<file path="src/rtl/pipe_skew_pkg.sv">
// Shared types and helpers for the pipe_skew_delay block.
// The optional beat counter is enabled by defining PIPE_SKEW_STATS_EN.
package pipe_skew_pkg;

    typedef enum logic [1:0] {
        UNIFORM = 2'd0,
        ASC     = 2'd1,
        DESC    = 2'd2,
        RSVD    = 2'd3
    } mode_t;

    typedef enum logic {
        RUN     = 1'b0,
        PENDING = 1'b1
    } state_t;

    // Bits needed to hold a depth value in the range 0..max_depth.
    function automatic int depth_w(input int max_depth);
        return $clog2(max_depth + 1);
    endfunction

endpackage

</file>
<file path="src/rtl/pipe_skew_lane.sv">
// One data lane: a tapped shift register of data plus valid. The valid bit
// only survives up to the selected tap, so a beat that has been presented is
// dropped instead of lingering deeper in the chain. Data bits carry no reset;
// out_data is masked by the valid bit instead.
module pipe_skew_lane #(
    parameter int WIDTH = 8,
    parameter int LEN   = 11,
    parameter int TAP_W = 4
) (
    input  logic             clk,
    input  logic             rst,
    input  logic             en,
    input  logic             flush,
    input  logic             in_valid,
    input  logic [WIDTH-1:0] in_data,
    input  logic [TAP_W-1:0] tap,
    output logic             out_valid,
    output logic [WIDTH-1:0] out_data,
    output logic             busy
);

    logic [LEN-1:0]   vld;
    logic [WIDTH-1:0] dat [LEN];

    // Valid chain: flush wins over en; bits beyond the tap are discarded.
    always_ff @(posedge clk or posedge rst) begin
        if (rst) begin
            vld <= '0;
        end else if (flush) begin
            vld <= '0;
        end else if (en) begin
            vld[0] <= in_valid;
            for (int j = 1; j < LEN; j++) begin
                vld[j] <= (j <= int'(tap)) ? vld[j-1] : 1'b0;
            end
        end
    end

    // Data chain advances with en only.
    always_ff @(posedge clk) begin
        if (en) begin
            dat[0] <= in_data;
            for (int j = 1; j < LEN; j++) begin
                dat[j] <= dat[j-1];
            end
        end
    end

    // Tap select with zero data whenever the selected slot is empty.
    always_comb begin
        out_valid = 1'b0;
        out_data  = '0;
        for (int j = 0; j < LEN; j++) begin
            if (j == int'(tap)) begin
                out_valid = vld[j];
                out_data  = vld[j] ? dat[j] : '0;
            end
        end
    end

    assign busy = |vld;

endmodule

</file>
<file path="src/rtl/pipe_skew_delay.sv">
// Multi-lane programmable delay with per-lane skew. Configuration changes are
// only applied while the pipeline is empty; a request arriving with beats in
// flight is parked in PENDING until the pipeline drains or is flushed.
// Optional feature macro: PIPE_SKEW_STATS_EN adds the 32-bit beat_cnt output.
module pipe_skew_delay
    import pipe_skew_pkg::*;
#(
    parameter  int LANES     = 4,
    parameter  int WIDTH     = 8,
    parameter  int MAX_DEPTH = 8,
    localparam int DEPTH_W   = depth_w(MAX_DEPTH)
) (
    input  logic                   clk,
    input  logic                   rst,
    input  logic                   en,
    input  logic                   flush,
    input  logic                   in_valid,
    output logic                   in_ready,
    input  logic [LANES*WIDTH-1:0] in_data,
    input  logic                   cfg_load,
    input  logic [DEPTH_W-1:0]     cfg_depth,
    input  logic [1:0]             cfg_mode,
    output logic                   cfg_busy,
    output logic [LANES-1:0]       out_valid,
    output logic [LANES*WIDTH-1:0] out_data
`ifdef PIPE_SKEW_STATS_EN
    ,
    output logic [31:0]            beat_cnt
`endif
);

    localparam int LEN   = MAX_DEPTH + LANES - 1;
    localparam int TAP_W = depth_w(LEN);

    state_t             state, state_nxt;
    logic [DEPTH_W-1:0] act_depth, pend_depth, req_depth, apply_depth;
    mode_t              act_mode, pend_mode, req_mode, apply_mode;
    logic               apply, latch, accept, empty;
    logic [LANES-1:0]   lane_busy;

    function automatic logic [DEPTH_W-1:0] clamp_depth(input logic [DEPTH_W-1:0] d);
        if (d == '0)
            return DEPTH_W'(1);
        else if (int'(d) > MAX_DEPTH)
            return DEPTH_W'(MAX_DEPTH);
        else
            return d;
    endfunction

    function automatic logic [TAP_W-1:0] lane_skew(input mode_t m, input int lane);
        case (m)
            ASC:     return TAP_W'(lane);
            DESC:    return TAP_W'(LANES - 1 - lane);
            default: return '0;
        endcase
    endfunction

    assign accept    = in_valid & in_ready & en;
    assign empty     = ~|lane_busy;
    assign req_depth = clamp_depth(cfg_depth);
    assign req_mode  = mode_t'(cfg_mode);

    // Next-state, config apply/latch decisions and handshake outputs.
    always_comb begin
        state_nxt   = state;
        apply       = 1'b0;
        latch       = 1'b0;
        apply_depth = cfg_load ? req_depth : pend_depth;
        apply_mode  = cfg_load ? req_mode  : pend_mode;
        in_ready    = (state == RUN);
        cfg_busy    = (state == PENDING);
        case (state)
            RUN: begin
                if (cfg_load) begin
                    if (empty && !accept) begin
                        apply = 1'b1;
                    end else begin
                        latch     = 1'b1;
                        state_nxt = PENDING;
                    end
                end
            end
            PENDING: begin
                latch = cfg_load;
                if (empty || flush) begin
                    apply     = 1'b1;
                    state_nxt = RUN;
                end
            end
            default: state_nxt = RUN;
        endcase
    end

    // State and configuration registers.
    always_ff @(posedge clk or posedge rst) begin
        if (rst) begin
            state      <= RUN;
            act_depth  <= DEPTH_W'(1);
            act_mode   <= UNIFORM;
            pend_depth <= DEPTH_W'(1);
            pend_mode  <= UNIFORM;
        end else begin
            state <= state_nxt;
            if (apply) begin
                act_depth <= apply_depth;
                act_mode  <= apply_mode;
            end
            if (latch) begin
                pend_depth <= req_depth;
                pend_mode  <= req_mode;
            end
        end
    end

    for (genvar i = 0; i < LANES; i++) begin : g_lane
        logic [TAP_W-1:0] tap;
        assign tap = TAP_W'(act_depth) - TAP_W'(1) + lane_skew(act_mode, i);

        pipe_skew_lane #(
            .WIDTH (WIDTH),
            .LEN   (LEN),
            .TAP_W (TAP_W)
        ) u_lane (
            .clk       (clk),
            .rst       (rst),
            .en        (en),
            .flush     (flush),
            .in_valid  (accept),
            .in_data   (in_data[i*WIDTH +: WIDTH]),
            .tap       (tap),
            .out_valid (out_valid[i]),
            .out_data  (out_data[i*WIDTH +: WIDTH]),
            .busy      (lane_busy[i])
        );
    end

`ifdef PIPE_SKEW_STATS_EN
    // Accepted-beat counter; flush does not clear it.
    always_ff @(posedge clk or posedge rst) begin
        if (rst)
            beat_cnt <= '0;
        else if (accept)
            beat_cnt <= beat_cnt + 32'd1;
    end
`endif

endmodule
</file>
<file path="config.mk">
export PLATFORM = ihp-sg13g2
export DESIGN_NAME = pipe_skew_delay
export DESIGN_NICKNAME = d
export VERILOG_FILES = /design/src/rtl/pipe_skew_pkg.sv /design/src/rtl/pipe_skew_lane.sv /design/src/rtl/pipe_skew_delay.sv
export SDC_FILE = /design/constraint.sdc
export NUM_CORES = 1
export LEC_CHECK = 0
export BUFFER_PORTS_ARGS = -buffer_cell sg13g2_buf_4
export CELL_PAD_IN_SITES_DETAIL_PLACEMENT = 0
export CELL_PAD_IN_SITES_GLOBAL_PLACEMENT = 1
export CORE_AREA = 20 20 346 349
export CTS_CLUSTER_SIZE = 7
export DETAILED_ROUTE_END_ITERATION = 6
export DIE_AREA = 0 0 366 369
export PLACE_DENSITY = 0.68
export SYNTH_ARGS = -nofsm -noshare
export SYNTH_HDL_FRONTEND = slang
export SYNTH_SLANG_ARGS = --single-unit
</file>
<file path="constraint.sdc">
create_clock -name clk -period 2.5 [get_ports clk]
set_clock_uncertainty 0.2 [all_clocks]
set_input_delay 0.625 -clock clk [delete_from_list [all_inputs] [get_ports clk]]
set_output_delay 0.625 -clock clk [all_outputs]
set_load 0.01 [all_outputs]
</file>
==> results of run 1 <==
## kinds of logic after synthesis
kind of cell              after synthesis  synth area share [%]
DFF                                   406                  53.9
and+or+nand+nor                       459                  11.3
xor gates and xnor gates               10                 0.393
muxes                                 370                  18.2
AOI/OAI and AO/OA                     365                  10.3
buffers and inverters                 225                  5.85
other                                   1                0.0197
## layout make-up
class | instances | area, um^2
Clock buffer | 81 | 3670
Inverter | 35 | 198
Tie cell | 352 | 2550
Timing Repair Buffer | 514 | 5870
Sequential cell | 406 | 19900
Fill cell | 6058 | 58400
Multi-Input combinational cell | 1204 | 15200
## power by group through the flow
stage	Combinational (mW)	Clock [mW]	Sequential, mW
after floorplan	3.54	0	11.9
after global placement	4.45	0	12.3
after detailed placement	4.47	0	12.3
after CTS	5.42	6.95	12.3
after global routing	6.39	7.21	12.5
final	5.96	6.84	12.3
## per-stage QoR
stage | setup WS [ns] | setup TNS [ns] | hold WS, ns | cells | area, um^2
floorplan | 0.293 | 0 | 0.0721 | 2187 | 39400
global placement | -0.123 | -1.32 | 0.0931 | 2354 | 41300
detailed placement | -0.131 | -1.46 | 0.0972 | 2354 | 41300
CTS | -0.288 | -8.99 | 0.0934 | 2566 | 46800
global route | -0.444 | -13.17 | 0.0828 | 2592 | 47400
finish | -0.296 | -7.77 | 0.0977 | 2592 | 47400
## flip-flops by register name, summed over array words and instances, names as in the netlist
name and flops:
act_depth 4, act_mode 2, cfg_busy 1, g_lane.u_lane.dat 352, g_lane.u_lane.vld 41, pend_depth 4
pend_mode 2
## how the worst max path moves through the flow
| stage | startpoint | end | slack (ns) | cells past startpoint |
|---|---|---|---|---|
| after global routing | act_mode[0]$_DFFE_PP0P_ | out_data[13] | -0.44 | 13 |
| after global placement | act_depth[2]$_DFFE_PP0P_ | out_data[23] | -0.12 | 8 |
| after floorplan | act_mode[0]$_DFFE_PP0P_ | out_valid[2] | 0.29 | 13 |
| after detailed placement | act_mode[0]$_DFFE_PP0P_ | out_data[18] | -0.13 | 9 |
| after CTS | act_mode[1]$_DFFE_PP0P_ | out_data[23] | -0.29 | 12 |
| final | act_mode[0]$_DFFE_PP0P_ | out_data[18] | -0.30 | 13 |
## critical path, cell delays in order (launching register included)
cell and delay [ns]:
dfrbpq_2 0.21, buf_8 0.09, buf_8 0.07, xor2_1 0.11
a221oi_1 0.18, buf_2 0.15, buf_2 0.09, nor3_2 0.04
buf_8 0.09, and2_1 0.08, a221oi_1 0.12, o21ai_1 0.09
or4_1 0.22, buf_4 0.09
## what timing repair did
action	4_1_cts	5_1_grt
setup endpoints to repair	36	40
pin swaps	101	71
hold endpoints to repair	0	0
gates resized for setup	158	65
setup buffers	133	43
## per-layer routing
layer / share of wire (%) / global-route usage [%] / routed length (um)
Metal3: 44 / 12.6 / 35200
Metal5: 0.030 / 0 / 24
Metal2: 51 / 18.1 / 40500
Metal4: 4.3 / 0.436 / 3390
## cells in the final DEF, fill, tap and decap left out, drive strengths merged
cell type	count
nand3b	8
nand4	27
nand2	105
and2	37
or2	25
nor2b	34
and4	14
a221oi	34
a21o	9
xnor2	7
o21ai	84
a21oi	80
or4	2
a22oi	158
mux2	370
or3	3
xor2	3
buf	595
dfrbpq	406
tiehi	352
nor4	17
and3	16
nor3	21
nand2b	19
nand3	54
nor2	77
inv	35
==> impl_results.md, run 1 <==
- DR vias: roughly 16,000
- YS warnings: 1
- DRC violations left: 0
- Net count, final: 2,632
- Synthesized area: roughly 37,000 um^2
- Switch Pwr: 5.95 mW
- P per Cell Area: 529 nW/um^2
- First-pass GRT wire length: 121,000 um
- Crit path launch type: flip-flop
- # diodes: 0
- VDD IR-drop max: 0.0127 V
- Maximum clock insertion buffer count: 3
- Synth Area per Inst: 20.1 um^2
- CTS root buffer: buf_16
- Final min period: approximately 2.8 ns
- GRT Util Overall: under 10%
- Clock power share: 27.3%
- Initial antenna violation count: 0
- Power Total: around 25 mW
- Routed vias/inst: 6.09
- TritonCTS clock tree: built
- Pleak: just over 4000 nW
- Overall die area: 135,000 um^2
- Most used DFF post-synth: dfrbpq_1
- Sequential area share after synthesis: 53.9%
- RR Startpoint: act_mode[0]$_DFFE_PP0P_
- Max_slew headroom: between 80% and 90%
- Commonest cells post-synth: dfrbpq_1, mux2_1, a22oi_1
- Sequential Power Share: between 40% and 50%
- Port Buffers: just over 80
- Ports: 82
- RR Endpoint: g_lane[1].u_lane.vld[10]$_DFFE_PP0P_
- Final ANT Viol Nets: 0
- Worst-path maximum fanout: 7
- Peak Freq: 358 MHz
- Max-fanout violation count: 1
- Worst Max-Slew Pin Slew: 0.354 ns
- Cell Int Power: 19.1 mW
- GP Congestion: 0.486
- Unrepaired setup endpoints after global routing: yes
- Crit end category: output port
- Share of layout cells above drive strength 1: 16.9%
- Clock-pin slew on the worst setup and hold paths: 0.02 ns
- Final setup violation count: 37
- # Taps: 0
- Reg2reg path depth: 28
- Initial core utilization: a little over a third
- Hold worst-path end: g_lane[2].u_lane.dat[10][2]$_DFFE_PP_
- Slew Limit Fails: 0
- Layout Utilization: between 40% and 50%
- Final HPWL DP: 57,000 um
- Worst Path Required: about 1.7 ns
- Final hold vios: 0
- Worst skew pair latency: 0.34 ns
- Die X: about 370 um
- R2R Setup Slk: -0.15 ns
- Num CTS Buffers: 75
- Vias in the first global route: approximately 17,000
- Fin crit share: 112%
- Largest net degree at the start of global routing: 17
- Biggest area consumer among synthesized cells: dfrbpq_1
- WL per Instance: 30.5 um
- Synth area leaders: dfrbpq_1, mux2_1, a22oi_1
- Synth top area share: roughly 54%
- Failing checks: fanout limit, setup timing
- H-tree depth: 4
- Core Area: 106,000 um^2
- Synth cell types: 38
- Outcome: finished with violations
- Layout area overhead: 28.4%
- Switch share: 23.7%
- TritonCTS sink count: 406
- 1st-iter DRT viols: 890
- Max-Cap Viols: 0
- Most common cell in the netlist: dfrbpq_1
- Rows: 86
- Worst Hold Path Cells: 2
- Cells after Synth: 1,836
- Drt first pass iters: 5
- Routed WL: about 79,000 um
- Hold Crit Start: g_lane[2].u_lane.dat[10][2]$_DFFE_PP_
- Hold Crit Class: flip-flop to flip-flop
- Grt ovf: 0
- CP arrival: 1.97 ns
- Final setup margin: -0.296 ns
- Critical path class: flip-flop to output port
- Hold Buf Count CTS: 0
- Flops & latches, synth: ~410
- Comb power frac: 23.7%
- Die H: 369 um
Note: power is estimated with default switching activity, not from simulation.
==> run 2: changes to the inputs <==
Settings changed: RECOVER_POWER set to 100.
==> run 2 against run 1 <==
Compared with the run above:
- the run still ends with fanout limit, setup timing unresolved
- critical path depth is the same
- sequential share of layout area is essentially flat
- non-clock buffer count is the same
- sequential cell count is the same
- register-to-register slack is essentially flat
- worst setup slack gained 0.020 ns
- count of clock-buffer cells in the layout is the same
- sequential power is essentially flat
- fmax grew 0.72%
- combinational power is essentially flat
- critical path type unchanged
- highest routed layer unchanged
==> impl_results.md, run 2 (synthesis results as in run 1) <==
- Layout area overhead: 28.4%
- Peak Freq: 360 MHz
- Core Area: approximately 110,000 um^2
- Hold Crit Class: flip-flop to flip-flop
- TritonCTS sink count: between 400 and 500
- Rows: 86
- Overall die area: 135,000 um^2
- Layout Utilization: 44.8%
- # Taps: 0
- Maximum clock insertion buffer count: 3
- Hold Buf Count CTS: 0
- # diodes: 0
- Initial antenna violation count: 0
- TritonCTS clock tree: built
- Die H: 369 um
- Failing checks: fanout limit, setup timing
- Final HPWL DP: 57,000 um
- First-pass GRT wire length: around 120,000 um
- Final setup margin: -0.276 ns
- Die X: approximately 370 um
- Grt ovf: 0
- Slew Limit Fails: 0
- VDD IR-drop max: 0.0127 V
- Final min period: 2.78 ns
- Max-fanout violation count: 1
- Max-Cap Viols: 0
- Largest net degree at the start of global routing: 17
- Max FFs per register: 352
- Final ANT Viol Nets: 0
- DR vias: 15,800
- Share of layout cells above drive strength 1: about 16%
- WL Metal3: 35,100 um
- Commonest non-fill, non-tap cells in the layout: dfrbpq_1, mux2_1, tiehi
- CTS root buffer: buf_16
- Vias in the first global route: 16,700
- Unrepaired setup endpoints after global routing: yes
- Routed WL: 79,200 um
- H-tree depth: 4
- Max_slew headroom: 86.7%
- Max Used Layer: Metal5
- Crit end category: output port
- WHS: 0.0976 ns
- Worst skew pair latency: 0.34 ns
- GP Congestion: 0.486
- Final setup violation count: 37
- Drt first pass iters: 4
- WL per Instance: 30.5 um
- 1st-iter DRT viols: 868
- Initial core utilization: 34.9%
- Pleak: about 4000 nW
- Final hold vios: 0
- P per Cell Area: 530 nW/um^2
- Most flop-heavy register: g_lane.u_lane.dat
- Filler instances: 6,062
- Routed vias/inst: 6.10
- Outcome: finished with violations
- Worst Max-Slew Pin Slew: between 0.3 and 0.4 ns
- Num CTS Buffers: between 70 and 80
- Routed Metal2 length: 40,300 um
- DRC violations left: 0
- Worst Path Required: around 1.7 ns
- Most common cell after layout, fill and taps aside: dfrbpq_1
- Clock-pin slew on the worst setup and hold paths: 0.02 ns
- CP arrival: between 1.5 and 2 ns
- Crit path launch type: flip-flop
- Worst-path maximum fanout: 7
- Critical path class: flip-flop to output port
- Net count, final: 2,632
- Ports: 82
- Port Buffers: 81
- Top Registers: g_lane.u_lane.dat (352), g_lane.u_lane.vld (41)
- Fin crit share: 111%
- GRT Util Overall: 7.65%
- Metal4 Routed Length: 3630 um
[run 2: cell types whose count changed in the layout (fill, tap and decap cells not counted), sizes merged]
cell / change
buf: -1
dlygate4sd2: +1
[run 2: layer usage]
layer   vias to the layer above  track usage [%]
Metal1                     8126                -
Metal2                     7198             18.1
Metal3                      467             12.6
Metal4                        8            0.436
Metal5                        -                0
[run 2: power by group]
| part | total, mW | switching, mW | internal, mW |
|---|---|---|---|
| clock network | 6.84 | 2.14 | 4.70 |
| logic | 5.96 | 2.83 | 3.13 |
| registers | 12.3 | 0.981 | 11.3 |
[run 2: final timing paths]
path | slack (ns) | depth (start not counted) | end | start
worst min-delay path | 0.1 | 2 | g_lane[2].u_lane.dat[10][2]$_DFFE_PP_ | g_lane[2].u_lane.dat[10][2]$_DFFE_PP_
min in group asynchronous | 0.62 | 2 | g_lane[0].u_lane.vld[8]$_DFFE_PP0P_ | rst
worst max register to register | -0.15 | 28 | g_lane[1].u_lane.vld[10]$_DFFE_PP0P_ | act_mode[0]$_DFFE_PP0P_
worst min register to register | 0.1 | 2 | g_lane[2].u_lane.dat[10][2]$_DFFE_PP_ | g_lane[2].u_lane.dat[10][2]$_DFFE_PP_
max in group asynchronous | 0.86 | 4 | g_lane[1].u_lane.vld[4]$_DFFE_PP0P_ | rst
worst max-delay path | -0.28 | 13 | out_data[18] | act_mode[0]$_DFFE_PP0P_
[run 2: what timing repair did]
action	in CTS	in global routing
setup buffers	133	43
setup endpoints to repair	36	40
hold endpoints to repair	0	0
pin swaps	101	71
gates resized for setup	158	65
[run 2: critical path: stages, from the launching register on]
cell,delay (ns)
dfrbpq_2,0.21
buf_8,0.09
buf_8,0.07
xor2_1,0.11
a221oi_1,0.18
buf_2,0.15
buf_2,0.09
nor3_2,0.04
buf_8,0.09
and2_1,0.08
a221oi_1,0.12
o21ai_1,0.09
or4_1,0.21
buf_4,0.09
[run 2: stage by stage]
stage / cell area [um^2] / TNS (ns) / power, mW / setup WS [ns] / cells
finish: 47400 / -7.55 / 25.1 / -0.276 / 2592
global route: 47400 / -13.17 / 26.1 / -0.444 / 2592
CTS: 46800 / -8.99 / 24.7 / -0.288 / 2566
detailed placement: 41300 / -1.46 / 16.8 / -0.131 / 2354
global placement: 41300 / -1.32 / 16.7 / -0.123 / 2354
floorplan: 39400 / 0 / 15.5 / 0.293 / 2187
[run 2: final cells by class]
cell class	count	area [um^2]	share of cell area [%]
Timing Repair Buffer	514	5850	12.3
Sequential cell	406	19900	42.0
Inverter	35	196	0.414
Tie cell	352	2550	5.39
Multi-Input combinational cell	1204	15200	32.1
Clock buffer	81	3670	7.76
==> run 3: changes to the inputs <==
Settings changed: CELL_PAD_IN_SITES_DETAIL_PLACEMENT 0 to 1.
==> run 3 against run 2 <==
Compared with the run above:
- via count rose by 2.1%
- largest cell class unchanged
- register-to-register slack barely moved
- highest routed layer unchanged
- first-iteration DRC count fell by 11%
- the run still ends with fanout limit, setup timing unresolved
- largest power group unchanged
- wire length rose by 7.4%
==> impl_results.md, run 3 (synthesis results as in run 1) <==
- Reg area: 19,900 um^2
- Ports: 82
- P per Cell Area: 534 nW/um^2
- CP arrival: 2.02 ns
- Worst Path Required: 1.67 ns
- Clock-pin slew on the worst setup and hold paths: 0.03 ns
- Max-Cap Viols: 0
- Max FFs per register: 352
- Worst path cell trace: buf_8 -> nor2b_2 -> buf_1 -> o21ai_1 -> nand3_1 -> buf_2 -> and2_1 -> nor2b_1 -> buf_8 -> a22oi_1 -> nand4_1 -> buf_4
- Crit end category: output port
- Final HPWL DP: 60,500 um
- Slowest-stage cell, CP: dfrbpq_2
- Critical path class: flip-flop to output port
- Cell Area, Placed: between 40,000 and 50,000 um^2
- Routed Metal2 length: around 46,000 um
- Net count, final: 2,621
- Worst-path maximum fanout: 6
- Maximum clock insertion buffer count: 3
- WL per Instance: 32.9 um
- Drt first pass iters: 4
- Unrepaired setup endpoints after global routing: yes
- GP Congestion: a little under 0.5
- CP peak stage delay: 0.24 ns
- Fin crit share: 114%
- VDD IR-drop max: roughly 0.013 V
- Top Registers: g_lane.u_lane.dat (352), g_lane.u_lane.vld (41)
- Filler instances: slightly below 7,000
- Final ANT Viol Nets: 0
- Most flop-heavy register: g_lane.u_lane.dat
- Crit path launch type: flip-flop
- Peak Freq: around 350 MHz
- Share of layout cells above drive strength 1: 15.7%
- DR vias: ~16,000
- Hold Crit Start: g_lane[2].u_lane.dat[7][1]$_DFFE_PP_
- # diodes: 0
- DRC violations left: 0
- H-tree depth: 4
- TritonCTS sink count: a little over 400
- Rows: between 80 and 90
- GRT Util Overall: between 8 and 9%
- Die X: about 370 um
- Worst skew pair latency: 0.33 ns
- Failing checks: fanout limit, setup timing
- Post-route cell area: approximately 47,000 um^2
- First-pass GRT wire length: 128,000 um
- Largest net degree at the start of global routing: 17
- Final min period: 2.84 ns
- Most used cell, CP: buf_8
- Final hold vios: 0
- Num CTS Buffers: 75
- Port Buffers: between 80 and 90
- RR Startpoint: act_mode[1]$_DFFE_PP0P_
- Reg2reg path depth: 24
- Grt ovf: 0
- Most common cell after layout, fill and taps aside: dfrbpq_1
- Overall die area: 135,000 um^2
- Layout area overhead: 28.0%
- 1st-iter DRT viols: 770
- Final setup violation count: 37
- CTS root buffer: buf_16
- Metal4 Routed Length: 3080 um
- Die H: 369 um
- # Taps: 0
- Core Area: 106,000 um^2
- Pleak: 3790 nW
- Hold Crit Class: flip-flop to flip-flop
- Commonest non-fill, non-tap cells in the layout: dfrbpq_1, mux2_1, tiehi
- WL Metal3: 36,100 um
- Routed WL: 85,000 um
- Vias in the first global route: ~17,000
- Initial core utilization: 34.9%
- Max_slew headroom: 84.1%
- R2R Setup Slk: -0.14 ns
- WHS: 0.115 ns
- Routed vias/inst: 6.25
- Max-fanout violation count: 1
- Initial antenna violation count: 0
- Footprint of the multi-input gates: 15,200 um^2
- Worst Hold Path Cells: 2
- RR Endpoint: g_lane[1].u_lane.vld[10]$_DFFE_PP0P_
- TritonCTS clock tree: built
- Final setup margin: -0.340 ns
- Hold worst-path end: g_lane[2].u_lane.dat[8][1]$_DFFE_PP_
- Slew Limit Fails: 0
- Outcome: finished with violations
- Worst Max-Slew Pin Slew: between 0.3 and 0.4 ns
run 3: cell types whose count changed in the layout (fill, tap and decap cells not counted), sizes merged:
cell	change
buf	-11
run 3: final cells by class:
cell class	instances	area share, %
flip-flops and latches	406	42.1
multi-input cells	1204	32.2
repair buffers	503	12.1
clock buffers	81	7.78
tie cells	352	5.41
inverters	35	0.411
run 3: timing repair:
action | CTS | global route
endpoints found under the hold margin | 0 | 0
setup endpoints to repair | 36 | 39
gates resized for setup | 130 | 76
pin swaps | 69 | 108
hold buffers | 0 | 0
setup buffers | 117 | 50
run 3: worst max path at each step:
stage | from | endpoint | slack [ns] | cells after the start
finish | act_mode[0]$_DFFE_PP0P_ | out_data[16] | -0.34 | 12
global route | act_mode[0]$_DFFE_PP0P_ | out_data[14] | -0.47 | 10
CTS | act_depth[2]$_DFFE_PP0P_ | out_data[15] | -0.30 | 11
detailed placement | act_mode[0]$_DFFE_PP0P_ | out_data[18] | -0.16 | 9
global placement | act_depth[2]$_DFFE_PP0P_ | out_data[23] | -0.12 | 8
floorplan | act_mode[0]$_DFFE_PP0P_ | out_valid[2] | 0.29 | 13
run 3: layer usage:
layer	track usage, %	vias to the layer above	part of all wire, %
Metal1	-	8090	-
Metal4	0.322	2	3.6
Metal5	0	-	0.0094
Metal2	19.9	7650	54
Metal3	12.7	391	42
run 3: per-stage QoR:
stage	power, mW	TNS, ns	setup WS [ns]	std cells	util, %
finish	25.2	-9.41	-0.340	2581	44.6
global route	26.2	-15.23	-0.466	2581	44.6
CTS	24.6	-9.39	-0.296	2552	43.9
detailed placement	16.9	-1.72	-0.160	2354	39.0
global placement	16.7	-1.32	-0.123	2354	39.0
floorplan	15.5	0	0.293	2187	-
run 3: power breakdown:
part / internal, mW / switching [mW] / total [mW]
clock: 4.70 / 2.16 / 6.86
combinational: 3.06 / 3.00 / 6.06
sequential: 11.3 / 0.994 / 12.3
run 3: worst max-delay path: cells and delay by family, from the launching register on:
kind | cells | cell delay, ns
buffers and inverters | 5 | 0.56
flip-flops | 1 | 0.24
AND/OR/NAND/NOR | 5 | 0.68
AO/OA/AOI/OAI | 2 | 0.21
